==> src/rtl/axil_cordic.sv <==
// AXI4-Lite front end for a floating-point CORDIC sin/cos unit, together with the
// cordic_float core it drives. Angles are IEEE-754 single degrees; results are single floats.

module cordic_float (
  input  logic        clk,
  input  logic        ce,
  input  logic        start,
  input  logic [31:0] angle,
  output logic        done,
  output logic [31:0] sin,
  output logic [31:0] cos
);
  localparam int FRAC = 24;                  // fraction bits of the degree accumulator
  localparam int ZW   = 42;                  // covers |angle| < 2^16 degrees plus sign
  localparam logic signed [ZW-1:0] DEG90  = ZW'(90)  <<< FRAC;
  localparam logic signed [ZW-1:0] DEG180 = ZW'(180) <<< FRAC;
  localparam logic signed [ZW-1:0] DEG360 = ZW'(360) <<< FRAC;
  localparam logic signed [31:0]   CORDIC_K  = 32'sd652032874;  // 0.6072529 in Q1.30
  localparam logic [4:0]           LAST_ITER = 5'd23;

  typedef enum logic [1:0] {C_IDLE, C_REDUCE, C_ROT, C_PACK} cstate_t;

  cstate_t               cstate_q;
  logic signed [ZW-1:0]  z_q;
  logic signed [31:0]    x_q, y_q;
  logic [4:0]            iter_q;
  logic                  neg_q;

  // atan(2^-i) in degrees, scaled by 2^FRAC
  function automatic logic signed [ZW-1:0] atan_deg(input logic [4:0] i);
    case (i)
      5'd0:  return ZW'(754974720);
      5'd1:  return ZW'(445687602);
      5'd2:  return ZW'(235489089);
      5'd3:  return ZW'(119537938);
      5'd4:  return ZW'(60000934);
      5'd5:  return ZW'(30029717);
      5'd6:  return ZW'(15018523);
      5'd7:  return ZW'(7509720);
      5'd8:  return ZW'(3754917);
      5'd9:  return ZW'(1877466);
      5'd10: return ZW'(938734);
      5'd11: return ZW'(469367);
      5'd12: return ZW'(234684);
      5'd13: return ZW'(117342);
      5'd14: return ZW'(58671);
      5'd15: return ZW'(29335);
      5'd16: return ZW'(14668);
      5'd17: return ZW'(7334);
      5'd18: return ZW'(3667);
      5'd19: return ZW'(1833);
      5'd20: return ZW'(917);
      5'd21: return ZW'(458);
      5'd22: return ZW'(229);
      5'd23: return ZW'(115);
      default: return '0;
    endcase
  endfunction

  // Zero, denormals, and magnitudes of 2^16 degrees or more (incl. inf/NaN) map to 0.
  function automatic logic signed [ZW-1:0] deg_to_fix(input logic [31:0] f);
    logic [7:0]    e;
    logic [ZW-1:0] mag;
    e   = f[30:23];
    mag = '0;
    if (e != 8'd0 && e <= 8'd142) begin
      if (e >= 8'd126) mag = {{(ZW-24){1'b0}}, 1'b1, f[22:0]} << (e - 8'd126);
      else             mag = {{(ZW-24){1'b0}}, 1'b1, f[22:0]} >> (8'd126 - e);
    end
    return f[31] ? -$signed(mag) : $signed(mag);
  endfunction

  function automatic logic [31:0] fix_to_float(input logic signed [31:0] v);
    logic [31:0] mag, norm;
    int          lead;
    mag  = v[31] ? -v : v;
    lead = -1;
    for (int i = 0; i < 32; i++) if (mag[i]) lead = i;
    if (lead < 0) return '0;
    norm = mag << (31 - lead);
    return {v[31], 8'(lead + 97), norm[30:8]};
  endfunction

  // NOTE: the core datapath deliberately has no reset; the front end only trusts done after
  // it has issued start, so whatever these registers hold at power-up never becomes visible.
  always_ff @(posedge clk) begin
    done <= 1'b0;
    if (ce) begin
      if (start) begin
        z_q      <= deg_to_fix(angle);
        x_q      <= CORDIC_K;
        y_q      <= '0;
        iter_q   <= '0;
        neg_q    <= 1'b0;
        cstate_q <= C_REDUCE;
      end else begin
        case (cstate_q)
          C_IDLE: ;
          C_REDUCE: begin
            if (z_q > DEG180)       z_q <= z_q - DEG360;
            else if (z_q < -DEG180) z_q <= z_q + DEG360;
            else begin
              // Fold into [-90, 90]; a half-turn negates both results.
              if (z_q > DEG90) begin
                z_q   <= z_q - DEG180;
                neg_q <= 1'b1;
              end else if (z_q < -DEG90) begin
                z_q   <= z_q + DEG180;
                neg_q <= 1'b1;
              end
              cstate_q <= C_ROT;
            end
          end
          C_ROT: begin
            if (z_q[ZW-1]) begin
              x_q <= x_q + (y_q >>> iter_q);
              y_q <= y_q - (x_q >>> iter_q);
              z_q <= z_q + atan_deg(iter_q);
            end else begin
              x_q <= x_q - (y_q >>> iter_q);
              y_q <= y_q + (x_q >>> iter_q);
              z_q <= z_q - atan_deg(iter_q);
            end
            iter_q <= iter_q + 5'd1;
            if (iter_q == LAST_ITER) cstate_q <= C_PACK;
          end
          C_PACK: begin
            cos      <= fix_to_float(neg_q ? -x_q : x_q);
            sin      <= fix_to_float(neg_q ? -y_q : y_q);
            done     <= 1'b1;
            cstate_q <= C_IDLE;
          end
        endcase
      end
    end
  end
endmodule

module axil_cordic #(
  parameter int ADDR_WIDTH = 4,
  parameter int CLK_DIV    = 10
) (
  input  logic                  S_AXI_ACLK,
  input  logic                  S_AXI_ARESETN,
  input  logic [ADDR_WIDTH-1:0] S_AXI_AWADDR,
  input  logic                  S_AXI_AWVALID,
  output logic                  S_AXI_AWREADY,
  input  logic [31:0]           S_AXI_WDATA,
  input  logic [3:0]            S_AXI_WSTRB,
  input  logic                  S_AXI_WVALID,
  output logic                  S_AXI_WREADY,
  output logic [1:0]            S_AXI_BRESP,
  output logic                  S_AXI_BVALID,
  input  logic                  S_AXI_BREADY,
  input  logic [ADDR_WIDTH-1:0] S_AXI_ARADDR,
  input  logic                  S_AXI_ARVALID,
  output logic                  S_AXI_ARREADY,
  output logic [31:0]           S_AXI_RDATA,
  output logic [1:0]            S_AXI_RRESP,
  output logic                  S_AXI_RVALID,
  input  logic                  S_AXI_RREADY
);
  localparam int CNT_W = (CLK_DIV > 1) ? $clog2(CLK_DIV) : 1;

  typedef enum logic [1:0] {ST_IDLE, ST_ARM, ST_CALC} state_t;

  state_t           state_q, state_d;
  logic [CNT_W-1:0] div_cnt;
  logic             ce, busy, core_start, core_done;
  logic             aw_w_ready_q, wr_en, start_req, rd_en;
  logic [1:0]       wr_addr;
  logic [31:0]      angle_q, cos_q, sin_q, core_sin, core_cos, rd_mux;
  logic             done_q;
  logic             unused_addr_bits;

  assign unused_addr_bits = ^{S_AXI_AWADDR[1:0], S_AXI_ARADDR[1:0]};

  always_ff @(posedge S_AXI_ACLK or negedge S_AXI_ARESETN) begin
    if (!S_AXI_ARESETN)                       div_cnt <= '0;
    else if (div_cnt == CNT_W'(CLK_DIV - 1))  div_cnt <= '0;
    else                                      div_cnt <= div_cnt + 1'b1;
  end
  assign ce = (div_cnt == CNT_W'(CLK_DIV - 1));

  assign wr_addr   = S_AXI_AWADDR[3:2];
  assign wr_en     = aw_w_ready_q & S_AXI_AWVALID & S_AXI_WVALID;
  assign start_req = wr_en & (wr_addr == 2'd0) & S_AXI_WSTRB[0] & S_AXI_WDATA[0];
  assign rd_en     = S_AXI_ARREADY & S_AXI_ARVALID;

  // Control FSM: ARM waits for the next ce so the core sees start exactly once.
  always_ff @(posedge S_AXI_ACLK or negedge S_AXI_ARESETN) begin
    if (!S_AXI_ARESETN) state_q <= ST_IDLE;
    else                state_q <= state_d;
  end

  // NOTE: combinational blocks assign a default first so no path leaves a latch behind.
  always_comb begin
    state_d = state_q;
    case (state_q)
      ST_IDLE: if (start_req) state_d = ST_ARM;
      ST_ARM:  if (ce)        state_d = ST_CALC;
      ST_CALC: if (core_done) state_d = ST_IDLE;
      default:                state_d = ST_IDLE;
    endcase
  end

  always_comb begin
    busy       = (state_q != ST_IDLE);
    core_start = (state_q == ST_ARM) & ce;
  end

  cordic_float u_core (
    .clk   (S_AXI_ACLK),
    .ce    (ce),
    .start (core_start),
    .angle (angle_q),
    .done  (core_done),
    .sin   (core_sin),
    .cos   (core_cos)
  );

  // NOTE: state registers use non-blocking assignments so every update sees pre-edge values.
  always_ff @(posedge S_AXI_ACLK or negedge S_AXI_ARESETN) begin
    if (!S_AXI_ARESETN) begin
      aw_w_ready_q  <= 1'b0;
      S_AXI_BVALID  <= 1'b0;
      S_AXI_ARREADY <= 1'b0;
      S_AXI_RVALID  <= 1'b0;
      S_AXI_RDATA   <= '0;
      angle_q       <= '0;
      cos_q         <= '0;
      sin_q         <= '0;
      done_q        <= 1'b0;
    end else begin
      aw_w_ready_q <= !aw_w_ready_q & S_AXI_AWVALID & S_AXI_WVALID & !S_AXI_BVALID;
      if (wr_en)             S_AXI_BVALID <= 1'b1;
      else if (S_AXI_BREADY) S_AXI_BVALID <= 1'b0;

      if (wr_en && wr_addr == 2'd1)
        for (int b = 0; b < 4; b++)
          if (S_AXI_WSTRB[b]) angle_q[8*b +: 8] <= S_AXI_WDATA[8*b +: 8];

      if (start_req && state_q == ST_IDLE) done_q <= 1'b0;
      else if (state_q == ST_CALC && core_done) begin
        done_q <= 1'b1;
        cos_q  <= core_cos;
        sin_q  <= core_sin;
      end

      S_AXI_ARREADY <= !S_AXI_ARREADY & S_AXI_ARVALID & !S_AXI_RVALID;
      if (rd_en) begin
        S_AXI_RVALID <= 1'b1;
        S_AXI_RDATA  <= rd_mux;
      end else if (S_AXI_RREADY) begin
        S_AXI_RVALID <= 1'b0;
      end
    end
  end

  always_comb begin
    rd_mux = '0;
    case (S_AXI_ARADDR[3:2])
      2'd0: rd_mux = {15'b0, done_q, 15'b0, busy};
      2'd1: rd_mux = angle_q;
      2'd2: rd_mux = cos_q;
      2'd3: rd_mux = sin_q;
    endcase
  end

  assign S_AXI_AWREADY = aw_w_ready_q;
  assign S_AXI_WREADY  = aw_w_ready_q;
  assign S_AXI_BRESP   = 2'b00;
  assign S_AXI_RRESP   = 2'b00;
endmodule

==> config.mk <==
export PLATFORM = ihp-sg13g2
export DESIGN_NAME = axil_cordic
export DESIGN_NICKNAME = d
export VERILOG_FILES = /design/src/rtl/axil_cordic.sv
export SDC_FILE = /design/constraint.sdc
export NUM_CORES = 2
export LEC_CHECK = 0
export BUFFER_PORTS_ARGS = -buffer_cell sg13g2_buf_4
export CAP_MARGIN = 5
export CELL_PAD_IN_SITES_DETAIL_PLACEMENT = 1
export CELL_PAD_IN_SITES_GLOBAL_PLACEMENT = 1
export CORE_ASPECT_RATIO = 1.2
export CORE_UTILIZATION = 55
export DETAILED_ROUTE_END_ITERATION = 16
export PLACE_DENSITY = 0.9
export SYNTH_ARGS = -nofsm -noshare
export SYNTH_HDL_FRONTEND = slang
export SYNTH_SLANG_ARGS = --single-unit
export TNS_END_PERCENT = 10
==> constraint.sdc <==
create_clock -name S_AXI_ACLK -period 12.25 [get_ports S_AXI_ACLK]
set_input_delay 1.8375 -clock S_AXI_ACLK [delete_from_list [all_inputs] [get_ports S_AXI_ACLK]]
set_output_delay 1.8375 -clock S_AXI_ACLK [all_outputs]
set_load 0.05 [all_outputs]
==> ihp-sg13g2_excerpts/config.mk <==
# From ihp-sg13g2/config.mk (excerpt)
# The design's config.mk overrides what is set with ?=.
export DONT_USE_CELLS += \
sg13g2_lgcp_1 \
sg13g2_sighold \
sg13g2_slgcp_1 \
sg13g2_dfrbp_2
export CORE_MARGIN ?= 17.5
export PLACE_DENSITY ?= 0.65
export MIN_ROUTING_LAYER    ?= Metal2
export MAX_ROUTING_LAYER    ?= Metal5
==> ihp-sg13g2_excerpts/tech.lef <==
# From ihp-sg13g2/lef/sg13g2_tech.lef (excerpt)
LAYER Metal1
  TYPE ROUTING ;
  DIRECTION HORIZONTAL ;
  PITCH 0.42 ;
  WIDTH 0.16 ;
END Metal1
LAYER Metal2
  TYPE ROUTING ;
  DIRECTION VERTICAL ;
  PITCH 0.48 ;
  WIDTH 0.20 ;
END Metal2
LAYER Metal3
  TYPE ROUTING ;
  DIRECTION HORIZONTAL ;
  PITCH 0.42 ;
  WIDTH 0.20 ;
END Metal3
LAYER Metal4
  TYPE ROUTING ;
  DIRECTION VERTICAL ;
  PITCH 0.48 ;
  WIDTH 0.20 ;
END Metal4
LAYER Metal5
  TYPE ROUTING ;
  DIRECTION HORIZONTAL ;
  PITCH 0.42 ;
  WIDTH 0.20 ;
END Metal5
# From ihp-sg13g2/lef/sg13g2_stdcell.lef (excerpt)
SITE CoreSite
  CLASS CORE ;
  SIZE 0.48 BY 3.78 ;
END CoreSite
==> ihp-sg13g2_excerpts/setRC.tcl <==
# From ihp-sg13g2/setRC.tcl (excerpt)
# kohm/um and pF/um, for estimates until the routed wires are extracted.
set_layer_rc -layer Metal2 -resistance 2.53519E-03 -capacitance 1.69121E-04
set_layer_rc -layer Metal3 -resistance 1.54329E-03 -capacitance 1.82832E-04
set_layer_rc -layer Metal4 -resistance 6.31424E-04 -capacitance 1.66454E-04
set_layer_rc -layer Metal5 -resistance 6.84051E-04 -capacitance 8.57431E-05
set_wire_rc -signal -resistance 2.07259E-03 -capacitance 1.73072E-04
set_wire_rc -clock -resistance 2.48603E-03 -capacitance 1.44812E-04
==> ihp-sg13g2_excerpts/cells.lib <==
/* Parts of the Liberty data used for synthesis and timing (excerpt, values as in the source).
   Cells: for some kinds of gate, the type with the most total area after synthesis. It also covers
   part of the worst setup path after layout. Delay tables are given for some arcs of that path, cut
   to the rows and columns near its slews and loads. Where several tables fit an arc's edges, the
   slowest sets its delay; tables that set no delay on this path are left out. Further tables are
   examples, with their first few index points only. Everything else is left out. */
/* ihp-sg13g2/lib/sg13g2_stdcell_typ_1p20V_25C.lib */
library (sg13g2_stdcell_typ_1p20V_25C) {
  delay_model : table_lookup;
  capacitive_load_unit (1,pf);
  leakage_power_unit : "1pW";
  time_unit : "1ns";
  voltage_unit : "1V";
  nom_temperature : 25;
  nom_voltage : 1.2;
  operating_conditions (sg13g2_stdcell_typ_1p20V_25C) {
    process : 1;
    temperature : 25;
    voltage : 1.2;
  }
  lu_table_template (TIMING_DELAY_7x7ds1) {
    variable_1 : input_net_transition;
    variable_2 : total_output_net_capacitance;
  }
  power_lut_template (passive_POWER_7x1ds1) {
    variable_1 : input_transition_time;
  }
  cell (sg13g2_a21oi_1) {
    area : 9.072;
    pin (Y) {
      direction : "output";
      function : "!((A1*A2)+B1)";
      max_capacitance : 0.3;
      timing () {
        related_pin : "A2";
        timing_sense : negative_unate;
        timing_type : combinational;
        cell_fall (TIMING_DELAY_7x7ds1) {
          index_1 ("0.174, 0.3294, 0.6408");
          index_2 ("0.001, 0.0234, 0.039");
          values ( \
            "0.0914559, 0.207923, 0.275062", \
            "0.117786, 0.261257, 0.336195", \
            "0.153592, 0.344823, 0.436272" \
          );
        }
      }
    }
    pin (A1) {
      direction : "input";
      capacitance : 0.00301392;
    }
    pin (A2) {
      direction : "input";
      capacitance : 0.00304949;
    }
    pin (B1) {
      direction : "input";
      capacitance : 0.00287829;
    }
  }
  cell (sg13g2_and4_1) {
    area : 14.5152;
    pin (X) {
      direction : "output";
      function : "(A*B*C*D)";
      max_capacitance : 0.3;
      timing () {
        related_pin : "C";
        timing_sense : positive_unate;
        timing_type : combinational;
        cell_rise (TIMING_DELAY_7x7ds1) {
          index_1 ("0.6408, 1.263");
          index_2 ("0.0234, 0.039");
          values ( \
            "0.363509, 0.410133", \
            "0.445484, 0.495133" \
          );
        }
      }
    }
    pin (A) {
      direction : "input";
      capacitance : 0.00236977;
    }
    pin (B) {
      direction : "input";
      capacitance : 0.00249579;
    }
    pin (C) {
      direction : "input";
      capacitance : 0.00249119;
    }
    pin (D) {
      direction : "input";
      capacitance : 0.00249915;
    }
  }
  cell (sg13g2_buf_1) {
    area : 7.2576;
    cell_leakage_power : 110.317;
    pin (X) {
      direction : "output";
      function : "A";
      max_capacitance : 0.3;
      timing () {
        related_pin : "A";
        timing_sense : positive_unate;
        timing_type : combinational;
        cell_fall (TIMING_DELAY_7x7ds1) {
          index_1 ("0.0186, 0.0966, 0.174, 0.3294, 0.6408");
          index_2 ("0.001, 0.0234, 0.039, 0.0648, 0.108");
          values ( \
            "0.0526983, 0.107891, 0.142774, 0.200168, 0.296146", \
            "0.0854813, 0.142136, 0.177085, 0.234525, 0.330515", \
            "0.105421, 0.163464, 0.198522, 0.256115, 0.352066", \
            "0.132725, 0.194589, 0.229552, 0.287209, 0.383192", \
            "0.16867, 0.237272, 0.27227, 0.32979, 0.425438" \
          );
        }
      }
    }
    pin (A) {
      direction : "input";
      capacitance : 0.00226339;
    }
  }
  cell (sg13g2_dfrbpq_1) {
    area : 48.9888;
    cell_leakage_power : 510.516;
    pin (Q) {
      direction : "output";
      function : "IQ";
      max_capacitance : 0.3;
      timing () {
        related_pin : "CLK";
        timing_sense : non_unate;
        timing_type : rising_edge;
        cell_fall (TIMING_DELAY_7x7ds1) {
          index_1 ("0.0186, 0.0966, 0.174");
          index_2 ("0.0234, 0.039, 0.0648");
          values ( \
            "0.209118, 0.243731, 0.300859", \
            "0.246853, 0.281603, 0.338701", \
            "0.272107, 0.306819, 0.363899" \
          );
        }
      }
    }
    pin (CLK) {
      direction : "input";
      capacitance : 0.00276968;
      internal_power () {
        rise_power (passive_POWER_7x1ds1) {
          index_1 ("0.0186, 0.0966, 0.174");
          values ( \
            "0.0110468, 0.0106605, 0.0106869" \
          );
        }
      }
    }
    pin (D) {
      direction : "input";
      capacitance : 0.00141962;
    }
    pin (RESET_B) {
      direction : "input";
      capacitance : 0.00508666;
    }
    ff (IQ,IQN) {
      clear : "RESET_B'";
      clocked_on : "CLK";
      next_state : "D";
    }
  }
  cell (sg13g2_mux2_1) {
    area : 18.144;
    cell_leakage_power : 246.339;
    pin (X) {
      direction : "output";
      function : "(!S*A0)+(S*A1)";
      max_capacitance : 0.3;
    }
    pin (A0) {
      direction : "input";
      capacitance : 0.00278055;
    }
    pin (A1) {
      direction : "input";
      capacitance : 0.00288461;
    }
    pin (S) {
      direction : "input";
      capacitance : 0.00505031;
    }
  }
  cell (sg13g2_nand2_1) {
    area : 7.2576;
    cell_leakage_power : 81.2456;
    pin (Y) {
      direction : "output";
      function : "!(A*B)";
      max_capacitance : 0.3;
      timing () {
        related_pin : "A";
        timing_sense : negative_unate;
        timing_type : combinational;
        cell_fall (TIMING_DELAY_7x7ds1) {
          index_1 ("0.0966, 0.174, 0.3294");
          index_2 ("0.0234, 0.039, 0.0648");
          values ( \
            "0.165599, 0.230177, 0.335584", \
            "0.201198, 0.27019, 0.377409", \
            "0.257155, 0.338092, 0.455491" \
          );
        }
      }
    }
    pin (A) {
      direction : "input";
      capacitance : 0.00288593;
    }
    pin (B) {
      direction : "input";
      capacitance : 0.00297812;
    }
  }
  cell (sg13g2_nor4_1) {
    area : 10.8864;
    pin (Y) {
      direction : "output";
      function : "!(A+B+C+D)";
      max_capacitance : 0.3;
      timing () {
        related_pin : "A";
        timing_sense : negative_unate;
        timing_type : combinational;
        cell_rise (TIMING_DELAY_7x7ds1) {
          index_1 ("0.0966, 0.174, 0.3294");
          index_2 ("0.0234, 0.039, 0.0648");
          values ( \
            "0.408673, 0.592505, 0.895954", \
            "0.427982, 0.612178, 0.915749", \
            "0.462158, 0.646941, 0.950795" \
          );
        }
      }
    }
    pin (A) {
      direction : "input";
      capacitance : 0.00298675;
    }
    pin (B) {
      direction : "input";
      capacitance : 0.003003;
    }
    pin (C) {
      direction : "input";
      capacitance : 0.00297233;
    }
    pin (D) {
      direction : "input";
      capacitance : 0.00283259;
    }
  }
  cell (sg13g2_o21ai_1) {
    area : 9.072;
    cell_leakage_power : 126.64;
    pin (Y) {
      direction : "output";
      function : "!((A1+A2)*B1)";
      max_capacitance : 0.3;
      timing () {
        related_pin : "B1";
        timing_sense : negative_unate;
        timing_type : combinational;
        when : "(!A1 * A2)";
        cell_rise (TIMING_DELAY_7x7ds1) {
          index_1 ("0.0966, 0.174");
          index_2 ("0.001, 0.0234");
          values ( \
            "0.049992, 0.147256", \
            "0.0625123, 0.18345" \
          );
        }
      }
    }
    pin (A1) {
      direction : "input";
      capacitance : 0.00337155;
    }
    pin (A2) {
      direction : "input";
      capacitance : 0.0033406;
    }
    pin (B1) {
      direction : "input";
      capacitance : 0.00320963;
    }
  }
}
### The excerpt's cells in the synthesized netlist

Instances and area
* dfrbpq_1: number 344, area 16852.1 µm²
* mux2_1: number 374, area 6785.9 µm²
* o21ai_1: number 644, area 5842.4 µm²
* nand2_1: number 592, area 4296.5 µm²
* buf_1: number 516, area 3744.9 µm²
* a21oi_1: number 343, area 3111.7 µm²
* nor4_1: number 56, area 609.6 µm²
* and4_1: number 19, area 275.8 µm²
* other types (36): number 2694, area 31338.1 µm²
* all cells: number 5582, area 72857.0 µm²

### Slew, load and delay along the final worst setup path

Extracted parasitics: loads include the wires, and delays are computed at the effective capacitance, not at the whole load.

* path kind: flip-flop to flip-flop
* launch clock arrival: 0.2938 ns

Arc by arc
* dfrbpq_1: timing arc CLK to Q, edge in and out rise to fall, input wire delay 0.0000 ns, slew at the input 0.0278 ns, load 0.0523 pF, cell delay 0.2770 ns
* nor4_1: timing arc A to Y, edge in and out fall to rise, input wire delay 0.0006 ns, slew at the input 0.1647 ns, load 0.0468 pF, cell delay 0.7004 ns
* and4_1: timing arc C to X, edge in and out rise to rise, input wire delay 0.0010 ns, slew at the input 0.8097 ns, load 0.0276 pF, cell delay 0.3984 ns
* nand4_1: timing arc A to Y, edge in and out rise to fall, input wire delay 0.0003 ns, slew at the input 0.1397 ns, load 0.0343 pF, cell delay 0.3735 ns
* nor4_2: timing arc C to Y, edge in and out fall to rise, input wire delay 0.0011 ns, slew at the input 0.4194 ns, load 0.0260 pF, cell delay 0.3418 ns
* nand4_1: timing arc C to Y, edge in and out rise to fall, input wire delay 0.0004 ns, slew at the input 0.3027 ns, load 0.0553 pF, cell delay 0.6068 ns
* o21ai_1: timing arc A2 to Y, edge in and out fall to rise, input wire delay 0.0012 ns, slew at the input 0.6234 ns, load 0.0188 pF, cell delay 0.3936 ns
* nand2_1: timing arc A to Y, edge in and out rise to fall, input wire delay 0.0001 ns, slew at the input 0.3165 ns, load 0.0416 pF, cell delay 0.3436 ns
* buf_1: timing arc A to X, edge in and out fall to fall, input wire delay 0.0007 ns, slew at the input 0.2807 ns, load 0.0264 pF, cell delay 0.1914 ns
* buf_1: timing arc A to X, edge in and out fall to fall, input wire delay 0.0002 ns, slew at the input 0.0906 ns, load 0.0365 pF, cell delay 0.1684 ns
* o21ai_1: timing arc B1 to Y, edge in and out fall to rise, input wire delay 0.0007 ns, slew at the input 0.1186 ns, load 0.0039 pF, cell delay 0.0670 ns
* a22oi_1: timing arc B1 to Y, edge in and out rise to fall, input wire delay 0.0000 ns, slew at the input 0.0972 ns, load 0.0088 pF, cell delay 0.1016 ns
* (+5 left out)
* buf_1: timing arc A to X, edge in and out fall to fall, input wire delay 0.0004 ns, slew at the input 0.4382 ns, load 0.0350 pF, cell delay 0.2351 ns
* buf_1: timing arc A to X, edge in and out fall to fall, input wire delay 0.0007 ns, slew at the input 0.1175 ns, load 0.0281 pF, cell delay 0.1583 ns
* buf_1: timing arc A to X, edge in and out fall to fall, input wire delay 0.0003 ns, slew at the input 0.0935 ns, load 0.0453 pF, cell delay 0.1893 ns
* nand3_1: timing arc C to Y, edge in and out fall to rise, input wire delay 0.0010 ns, slew at the input 0.1450 ns, load 0.0077 pF, cell delay 0.0993 ns
* o21ai_1: timing arc B1 to Y, edge in and out rise to fall, input wire delay 0.0001 ns, slew at the input 0.0746 ns, load 0.0109 pF, cell delay 0.0933 ns
* a221oi_1: timing arc A2 to Y, edge in and out fall to rise, input wire delay 0.0002 ns, slew at the input 0.0976 ns, load 0.0138 pF, cell delay 0.2637 ns
* a21oi_1: timing arc A2 to Y, edge in and out rise to fall, input wire delay 0.0002 ns, slew at the input 0.2385 ns, load 0.0345 pF, cell delay 0.2797 ns
* o21ai_1: timing arc A2 to Y, edge in and out fall to rise, input wire delay 0.0012 ns, slew at the input 0.2285 ns, load 0.0090 pF, cell delay 0.1874 ns
* o21ai_1: timing arc A2 to Y, edge in and out rise to fall, input wire delay 0.0001 ns, slew at the input 0.1475 ns, load 0.0153 pF, cell delay 0.1455 ns
* nor2_1: timing arc B to Y, edge in and out fall to rise, input wire delay 0.0002 ns, slew at the input 0.1294 ns, load 0.0085 pF, cell delay 0.1151 ns
* o21ai_1: timing arc A1 to Y, edge in and out rise to fall, input wire delay 0.0001 ns, slew at the input 0.1013 ns, load 0.0121 pF, cell delay 0.1259 ns
* o21ai_1: timing arc B1 to Y, edge in and out fall to rise, input wire delay 0.0003 ns, slew at the input 0.1496 ns, load 0.0146 pF, cell delay 0.1270 ns

* arrival time: 7.2526 ns
* required time: 12.3842 ns
* slack: 5.1316 ns

==> flow_metrics.env <==
export IMPL_status="finished, final reports clean"
export IMPL_cts_buffer_depth=3
export IMPL_tightestPinTransition_ns=0.869
export IMPL_regToRegSetupSlack_ns=5.13
export IMPL_drc=0
export IMPL_io_buffers=83
export IMPL_setup_viol=0
export IMPL_cts_hold_buf=0
export IMPL_path_buf_inv=5
export IMPL_rsz0062_at_grt="no"
export IMPL_vias_per_cell=7.95
export IMPL_p_seq_frac=0.207
export IMPL_p_int_uw=5300
export IMPL_p_comb_frac=0.689
export IMPL_ctsResizeCount=0
export IMPL_top_usage_layer="Metal2"
export IMPL_antenna_found_initial=0
export IMPL_globalplace_congestion=0.559
export IMPL_die_h_um=434
export IMPL_num_tap_cells=0
export IMPL_ys_seq_area_frac=0.231
export IMPL_cap_violations=0
export IMPL_grt_max_degree=9
export IMPL_holdPathStages=2
export IMPL_cts_clk_slew_worst_paths_ns=0.03
export IMPL_hpwl_um=165000
export IMPL_grt_overflow_total=0
export IMPL_initial_core_util=0.553
export IMPL_numCtsBuffers=52
export IMPL_skew_ns=0.0275
export IMPL_worstHoldStart="S_AXI_RDATA[31]"
export IMPL_cts_root_buf="buf_16"
export IMPL_drt_iter0_drc=4842
export IMPL_max_freq_mhz=140
export IMPL_synth_seq_cells=344
export IMPL_r2r_start="u_core.x_q[3]"
export IMPL_drive_gt1_frac=0.0333
export IMPL_final_common_cell="o21ai_1"
export IMPL_slew_headroom=0.654
export IMPL_power_frac_clock=0.104
export IMPL_ys_types=44
export IMPL_track_usage=0.178
export IMPL_power_density_nw_per_um2=138
export IMPL_cts_setup_buffers=0
export IMPL_power_leakage_uw=3.24
export IMPL_cts_tree="built"
export IMPL_antenna_diode_count=0
export IMPL_hold_class="register to register"
export IMPL_clk_latency_ns=0.31
export IMPL_cts_sinks=344
export IMPL_swShare=0.489
export IMPL_path_common_cell="o21ai_1"
export IMPL_wire_per_inst_um=39.7
export IMPL_hold_viol_final=0
export IMPL_dpl_worst_slack_ns=5.66
export IMPL_drtPass1Iterations=5
export IMPL_synth_area_um2=72900
export IMPL_core_area_um2=132000
export IMPL_crit_arrival_ns=7.25
export IMPL_cpMaxStageDelayCell="nor4_1"
export IMPL_dieWidth_um=367
export IMPL_htreeDepth=3
export IMPL_critPathMaxFanout=8
export IMPL_ant_nets=0
export IMPL_setup_slack_ns=5.13
export IMPL_nets=5761
export IMPL_grt_pass1_vias=42491
export IMPL_r2r_cells=28
export IMPL_via_count=45445
export IMPL_use_metal2=0.467
export IMPL_grt_pass1_wl_um=334000
export IMPL_startpoint_type="register"
export IMPL_period_minus_slack_ns=7.12
export IMPL_rows=105
export IMPL_drv_slew=0
export IMPL_drv_fanout=0
export IMPL_r2r_end="u_core.cos[18]"
export IMPL_syn_inst=5582
export IMPL_yosys_warnings=1
export IMPL_syn_area_per_cell_um2=13.1
export IMPL_hold_end="S_AXI_RDATA[31]"
export IMPL_cp_end_kind="register"
export IMPL_io_pins=92
export IMPL_layout_common_cells="644 x o21ai_1, 592 x nand2_1, 563 x buf_1, 486 x nor2_1, 374 x mux2_1"
export IMPL_crit_required_ns=12.38
export IMPL_path_class="register to register"
export IMPL_setup_tns_final_ns=0
export IMPL_fin_crit_sh=0.581
export IMPL_dieArea_um2=159000
export IMPL_syn2layout_area_growth_pct=2.90
export IMPL_synth_ff_type="dfrbpq_1"
export IMPL_metal4_usage=0.0628
export IMPL_use_metal3=0.214
export IMPL_irDropWorstVdd_uv=4290
export IMPL_power_switching_uw=5080
export IMPL_crit_family="simple AND/OR/NAND/NOR gates"
export IMPL_max_stage_delay_ns=0.70
export IMPL_wirelength_um=227000
export IMPL_fin_total_pwr_uw=10400
==> cell usage after synthesis, types with 110 or more instances <==
master	number	area [µm²]
nor2_1	486	3530
nand2b_1	110	998
nand3_1	181	1640
inv_1	201	1090
xnor2_1	227	3290
nor3_1	164	1490
buf_1	516	3740
a21oi_1	343	3110
a22oi_1	198	2150
buf_2	162	1470
mux2_1	374	6790
o21ai_1	644	5840
dfrbpq_1	344	16900
and2_1	114	1030
mux4_1	124	4720
nand2_1	592	4300
==> through the flow <==
step	hold WS, ns	std cells	instance area (µm²)	util
finish	0.292	5713	75000	0.570
global route	0.276	5713	75000	0.570
CTS	0.274	5713	75000	0.570
detailed placement	0.272	5656	72400	0.550
global placement	0.257	5656	72400	0.550
floorplan	0.258	5791	74400	-
==> power groups by stage <==
stage / logic (µW) / clock network, µW / registers (µW)
floorplan: 5550 / 0 / 1980
global placement: 6460 / 0 / 2130
detailed placement: 6770 / 0 / 2140
CTS: 6950 / 1070 / 2140
global route: 7710 / 1110 / 2160
finish: 7150 / 1080 / 2140
==> worst reg2reg max path: cells and delay by family (launching register included) <==
kind            cells  stage delay (ns)
compound gates     14             2.34
flops               1             0.28
buf+inv             5             0.95
simple gates        9             3.39
==> worst max-delay path by stage <==
stage                     start        endpoint  slack [ns]  cells after the start
2_1_floorplan  u_core.iter_q[1]  u_core.y_q[31]        8.06                     36
3_3_place_gp   u_core.iter_q[1]  u_core.y_q[31]        5.98                     31
3_5_place_dp   u_core.iter_q[1]  u_core.y_q[31]        5.66                     31
4_1_cts           u_core.x_q[3]  u_core.cos[18]        5.47                     28
5_1_grt           u_core.x_q[3]  u_core.cos[18]        4.80                     28
6_report          u_core.x_q[3]  u_core.cos[18]        5.13                     28
==> registers in the layout, indices dropped and copies added, names as in the netlist, 2 cells and up, named ones only <==
name,flops
sin_q,31
u_core.z_q,42
S_AXI_RDATA,32
u_core.y_q,32
div_cnt,4
u_core.iter_q,5
u_core.cos,31
state_q,2
u_core.sin,31
angle_q,32
u_core.x_q,32
u_core.cstate_q,2
cos_q,31
==> kinds of logic after synthesis <==
group	Yosys count	share of synthesized area
compound gates	1391	0.191
xor+xnor	304	0.0606
buf+inv	985	0.115
mux	498	0.158
other cells	2	0.000199
simple gates	2058	0.244
flops	344	0.231
==> routing by layer <==
metal	wire, µm	vias up
Metal1	-	19763
Metal2	109000	21797
Metal3	79400	3755
Metal4	37700	130
Metal5	761	-
==> final cells by class <==
class,instances,area [µm²]
Tie cell,211,1530
Clock buffer,57,2590
Sequential cell,344,16900
Inverter,204,1120
Fill cell,9574,56700
Timing Repair Buffer,646,5290
Multi-Input combinational cell,4251,47600
(Power assumes the default switching activity.)
